### src/rtl/adc_slot_capture.sv
// adc_slot_capture: reads 16-bit words from a serial ADC and re-times them onto a fixed slot grid.
// Build macro ADC_PARITY_CHECK_EN adds a trailing even-parity bit and discards words that fail it.
module adc_slot_capture #(
    parameter int SLOT_CYCLES = 256,
    parameter int SCLK_DIV    = 2
) (
    input  logic        clk,
    input  logic        reset_n,
    input  logic        adc_drdy_n,
    input  logic        adc_sdo,
    output logic        adc_cs_n,
    output logic        adc_sclk,
    output logic        slot_tick,
    output logic [15:0] sample_out,
    output logic        valid_out,
    output logic [15:0] miss_count,
    output logic        overrun,
    output logic [1:0]  read_state
);

`ifdef ADC_PARITY_CHECK_EN
    localparam int NBITS = 17;
`else
    localparam int NBITS = 16;
`endif

    localparam int DIV_W  = (SCLK_DIV > 1) ? $clog2(SCLK_DIV) : 1;
    localparam int BIT_W  = $clog2(NBITS + 1);
    localparam int SLOT_W = (SLOT_CYCLES > 1) ? $clog2(SLOT_CYCLES) : 1;

    localparam logic [DIV_W-1:0]  DIV_LAST  = DIV_W'(SCLK_DIV - 1);
    localparam logic [DIV_W-1:0]  DIV_ONE   = DIV_W'(1);
    localparam logic [BIT_W-1:0]  BIT_LAST  = BIT_W'(NBITS - 1);
    localparam logic [BIT_W-1:0]  BIT_ONE   = BIT_W'(1);
    localparam logic [SLOT_W-1:0] SLOT_LAST = SLOT_W'(SLOT_CYCLES - 1);
    localparam logic [SLOT_W-1:0] SLOT_ONE  = SLOT_W'(1);

    typedef enum logic [1:0] {
        IDLE  = 2'd0,
        SETUP = 2'd1,
        SHIFT = 2'd2,
        DONE  = 2'd3
    } state_t;

    state_t state;
    state_t state_nxt;

    logic drdy_s1;
    logic drdy_s2;
    logic drdy_prev;
    logic sdo_s1;
    logic sdo_s2;
    logic drdy_fall;

    logic [DIV_W-1:0]  div_cnt;
    logic [BIT_W-1:0]  bit_cnt;
    logic              sclk_q;
    logic [NBITS-1:0]  shift_q;
    logic              div_last;

    logic [15:0]       word_data;
    logic              word_good;
    logic              word_done;

    logic [SLOT_W-1:0] slot_cnt;
    logic              boundary;
    logic              pending;
    logic [15:0]       pending_word;
    logic [15:0]       miss_cnt_q;

    // Both ADC inputs are asynchronous; synchronisers reset to the idle-high level.
    always_ff @(posedge clk) begin
        if (!reset_n) begin
            drdy_s1   <= 1'b1;
            drdy_s2   <= 1'b1;
            drdy_prev <= 1'b1;
            sdo_s1    <= 1'b1;
            sdo_s2    <= 1'b1;
        end else begin
            drdy_s1   <= adc_drdy_n;
            drdy_s2   <= drdy_s1;
            drdy_prev <= drdy_s2;
            sdo_s1    <= adc_sdo;
            sdo_s2    <= sdo_s1;
        end
    end

    assign drdy_fall = drdy_prev & ~drdy_s2;
    assign div_last  = (div_cnt == DIV_LAST);

    always_ff @(posedge clk) begin
        if (!reset_n) begin
            state <= IDLE;
        end else begin
            state <= state_nxt;
        end
    end

    always_comb begin
        state_nxt = state;
        case (state)
            IDLE:    if (drdy_fall) state_nxt = SETUP;
            SETUP:   if (div_last) state_nxt = SHIFT;
            SHIFT:   if (div_last && sclk_q && (bit_cnt == BIT_LAST)) state_nxt = DONE;
            DONE:    state_nxt = IDLE;
            default: state_nxt = IDLE;
        endcase
    end

    always_comb begin
        adc_cs_n   = 1'b1;
        adc_sclk   = sclk_q;
        read_state = state;
        if ((state == SETUP) || (state == SHIFT)) begin
            adc_cs_n = 1'b0;
        end
    end

    // Each bit is a low half then a high half; data is captured as sclk rises,
    // and the final falling edge is what hands the word over to DONE.
    always_ff @(posedge clk) begin
        if (!reset_n) begin
            div_cnt <= '0;
            bit_cnt <= '0;
            sclk_q  <= 1'b0;
            shift_q <= '0;
        end else begin
            case (state)
                SETUP: begin
                    div_cnt <= div_last ? '0 : (div_cnt + DIV_ONE);
                end
                SHIFT: begin
                    if (div_last) begin
                        div_cnt <= '0;
                        sclk_q  <= ~sclk_q;
                        if (!sclk_q) begin
                            shift_q <= {shift_q[NBITS-2:0], sdo_s2};
                        end else begin
                            bit_cnt <= bit_cnt + BIT_ONE;
                        end
                    end else begin
                        div_cnt <= div_cnt + DIV_ONE;
                    end
                end
                default: begin
                    div_cnt <= '0;
                    bit_cnt <= '0;
                    sclk_q  <= 1'b0;
                end
            endcase
        end
    end

`ifdef ADC_PARITY_CHECK_EN
    assign word_data = shift_q[16:1];
    assign word_good = ((^shift_q[16:1]) == shift_q[0]);
`else
    assign word_data = shift_q[15:0];
    assign word_good = 1'b1;
`endif

    assign word_done = (state == DONE) && word_good;
    assign boundary  = (slot_cnt == SLOT_LAST);

    always_ff @(posedge clk) begin
        if (!reset_n) begin
            slot_cnt <= '0;
        end else begin
            slot_cnt <= boundary ? '0 : (slot_cnt + SLOT_ONE);
        end
    end

    // A word landing on the boundary cycle is not seen by that tick: the tick
    // consumes the old pending state and the new word waits for the next one.
    always_ff @(posedge clk) begin
        if (!reset_n) begin
            pending      <= 1'b0;
            pending_word <= '0;
            overrun      <= 1'b0;
        end else if (word_done) begin
            pending      <= 1'b1;
            pending_word <= word_data;
            if (pending && !boundary) begin
                overrun <= 1'b1;
            end
        end else if (boundary) begin
            pending <= 1'b0;
        end
    end

    // valid_out qualifies sample_out for the slot just closed; both change only
    // together with slot_tick and hold otherwise. There is no back-pressure.
    always_ff @(posedge clk) begin
        if (!reset_n) begin
            slot_tick  <= 1'b0;
            sample_out <= '0;
            valid_out  <= 1'b0;
            miss_cnt_q <= '0;
        end else begin
            slot_tick <= boundary;
            if (boundary) begin
                if (pending) begin
                    sample_out <= pending_word;
                    valid_out  <= 1'b1;
                end else begin
                    sample_out <= '0;
                    valid_out  <= 1'b0;
                    if (miss_cnt_q != 16'hFFFF) begin
                        miss_cnt_q <= miss_cnt_q + 16'd1;
                    end
                end
            end
        end
    end

    assign miss_count = miss_cnt_q;

endmodule

### config.mk
export PLATFORM = asap7
export DESIGN_NAME = adc_slot_capture
export DESIGN_NICKNAME = d
export VERILOG_FILES = /design/src/rtl/adc_slot_capture.sv
export SDC_FILE = /design/constraint.sdc
export NUM_CORES = 1
export LEC_CHECK = 0
export BUFFER_PORTS_ARGS = -buffer_cell BUFx4_ASAP7_75t_R
export CORE_ASPECT_RATIO = 0.6
export CORE_UTILIZATION = 61
export CORNER = WC
export CTS_BUF_LIST = BUFx8_ASAP7_75t_R
export CTS_CLUSTER_DIAMETER = 30
export DETAILED_ROUTE_END_ITERATION = 7
export PLACE_DENSITY = 0.83
export SYNTH_ARGS = -nofsm -noshare
export SYNTH_HDL_FRONTEND = slang
export SYNTH_SLANG_ARGS = --single-unit
### constraint.sdc
# times in ps, capacitances in fF
create_clock -name clk -period 570 [get_ports clk]
set_clock_uncertainty 15 [all_clocks]
set_input_delay 114 -clock clk [delete_from_list [all_inputs] [get_ports clk]]
set_output_delay 114 -clock clk [all_outputs]
set_load 0.5 [all_outputs]
==> out/qor.txt <==
Relative slew slack: 34.49%
CP Class: flop to flop
Share of cells above drive strength 1: 31.88%
Crit. End Element: flop
Post-synthesis xor/xnor area fraction: 0.5393%
Resized cells post-CTS: 0
I/O pin total: 43
TritonRoute pass-1 iters: 4
Global route overflow: 0
Vias per cell: 6.792
Seq/Total Area, Yosys: 44.13%
CP Launch Type: flop
CTS max path bufs: 2
Drt drc: 0
Final setup viols: 0
Netlist cell types: 35
Area leader, netlist: DFFHQNx1
Status: finished, final reports clean
Main combinational cell family by area after synthesis: simple AND/OR/NAND/NOR gates
Pins Over Slew Limit: 0
Multi-input gate area: 24.52 um2
CTS tree: done
Die X: 14.75 um
Clock transition at the registers of the reported paths: 26 ps
Delay of the slowest cell on the worst path: 108 ps
Core area: 95.94 um2
CP Max Fanout: 7
Wire per inst: 1.644 um
FILL cells: 475
Async SR Flop Fraction: 0%
# hold bufs at CTS: 0
Row count: 28
HP Class: flop to flop
CP arrival: 522 ps
Slowest stage cell, crit path: DFFHQNx1
DRT iter0 DRCs: 95
Clock Latency Late Sink: 77 ps
Minimum clock period: 481.7 ps
VDD IR-drop max: 1.263 mV
Synthesized instance count: 450
PnR worst setup slack: 88.32 ps
RSZ-0062 raised after global routing: no
Syn avg cell area: 0.1322 um2
Detailed placement HPWL: 610.7 um
Nets@finish: 457
Top cells by area, synth: DFFHQNx1, OA211x2, BUFx2, INVx1, NAND2x1
Largest net degree at the start of global routing: 40
Worst-Margin Slew: 209.6 ps
Syn_nets: 454
Reg area: 26.24 um2
Final WL: 845 um
Port Buffers: 42
Fin util: 65.67%
Simple-gate area share of the yosys netlist: 21.43%
TritonCTS buffer count: 9
Vias in the first global route: 3157
PwrDens: 4000 nW/um2
Compound-Gate Fraction of Synth Area: 19.27%
Vert. Die Dim: 9.648 um
FF+latch count, synth: 90
Post-synth top area share: 44.13%
GRT Overall Usage: 7.573%
Final Cycle Share: 84.51%
Vias: 3491
Antenna Nets Post-Route: 0
Adder-Cell Fraction of Synth Area: 0%
Ant diodes: 0
Max Cap Viol: 0
Initial Utilization: 61.99%
Gp weighted congestion: 0.5935
Mapped Area: 59.47 um2
Final Hold Fails: 0
Setup TNS: 0 ps
Ys flop type: DFFHQNx1
Clock Sinks: 90
Pre-CTS setup slack: 93.31 ps
Critical path required time: 611 ps
Pleak: 876.7 nW
Area grow syn2layout: 5.933%
Max Fclk: 2076 MHz
CTS Root Cell: BUFx8
Setup bufs post-CTS: 0
Die area: 142.3 um2
First-pass GRT wire length: 1380 um
CP cell instances: OR4x2 > OR4x1 > BUFx2 > NAND3x1 > AND3x2
H-Tree Depth: 3
YS warnings: 1
-- state kept, by name, summed over array words and instances, names as in the netlist --
register	count
read_state	2
div_cnt	1
drdy_prev	1
pending_word	16
miss_count	16
sample_out	16
slot_cnt	8
adc_sclk	1
sdo_s2	1
slot_tick	1
sdo_s1	1
drdy_s1	1
pending	1
shift_q	16
overrun	1
bit_cnt	5
drdy_s2	1
valid_out	1
-- critical path: cells and delay by family, from the launching register on --
kind                   cells  cell delay (ps)
buffers and inverters      1               62
AND/OR/NAND/NOR            4              273
flip-flops                 1              108
-- through the flow --
stage	hold WS [ps]	cells	area [um2]	total power, W
6_report	49.53	514	63.00	0.0002520
5_1_grt	50.63	514	63.00	0.0002577
4_1_cts	50.29	514	63.00	0.0002534
3_5_place_dp	53.75	498	61.06	0.0001665
3_3_place_gp	52.68	498	61.06	0.0001663
2_1_floorplan	52.36	450	59.47	0.0001653
-- cell type report --
type,count,area share (%)
flip-flops and latches,90,41.66
multi-input cells,219,38.93
repair buffers,52,8.100
inverters,81,5.647
well taps,56,2.592
clock buffers,9,2.499
clock inverters,7,0.5786
-- cells in the mapped netlist, types with 3 or more instances --
| master | number |
|---|---|
| AND2x2 | 12 |
| AND3x1 | 16 |
| AND4x1 | 4 |
| AND5x1 | 3 |
| AO21x1 | 8 |
| AO31x2 | 6 |
| AOI21x1 | 4 |
| BUFx2 | 49 |
| BUFx6f | 7 |
| DFFHQNx1 | 90 |
| INVx1 | 80 |
| NAND2x1 | 39 |
| NAND3x1 | 5 |
| NOR2x1 | 7 |
| NOR3x1 | 7 |
| OA211x2 | 35 |
| OA21x2 | 10 |
| OAI21x1 | 4 |
| OAI22x1 | 17 |
| OR2x2 | 7 |
| OR3x1 | 10 |
| OR4x1 | 9 |
| OR5x1 | 3 |
-- final timing paths --
kind	from	to	slack (ps)	cells past startpoint
worst max-delay path	miss_count[7]$_SDFFE_PN0P_	miss_count[0]$_SDFFE_PN0P_	88	5
worst min-delay path	sdo_s1$_SDFF_PN1_	sdo_s2$_SDFF_PN1_	50	1
worst max register to register	miss_count[7]$_SDFFE_PN0P_	miss_count[0]$_SDFFE_PN0P_	88	5
worst min register to register	sdo_s1$_SDFF_PN1_	sdo_s2$_SDFF_PN1_	50	1
-- cells in the final DEF (no fill, tap or decap), drive strengths merged --
cell type	count
AO21	8
AND5	3
AOI21	4
DFFHQN	90
NAND2	40
XOR2	2
AOI221	2
OR3	11
OR4	11
OA31	2
AO31	6
NOR3	7
OR5	3
AND3	18
NOR2	7
OA21	10
OAI22	17
OR2	8
AND2	12
NAND3	5
AND4	4
INV	88
OAI21	4
OA211	35
BUF	61
-- layer usage --
metal  routed length (um)  vias to the layer above  track usage [%]  share of wire, %
M5                     31                        0            2.558               3.7
M6                      0                        0                0                 0
M2                    368                     1855            17.78                44
M4                     68                       36            3.137               8.0
M7                      0                        -                0                 0
M3                    378                      141            13.68                45
M1                      -                     1459                -                 -
-- kinds of logic after synthesis --
logic type             count (synthesis)
AND/OR/NAND/NOR                      129
flip-flops                            90
XOR/XNOR                               2
buffers and inverters                141
AO/OA/AOI/OAI                         88
-- where the power goes --
group / total, W / internal [W] / switching [W] / leakage, nW
clock: 0.0000906 / 0.0000442 / 0.0000464 / 33.6
sequential: 0.000151 / 0.000149 / 0.00000153 / 231
combinational: 0.0000103 / 0.00000436 / 0.00000528 / 613
Power figures use the tool's default switching activity.
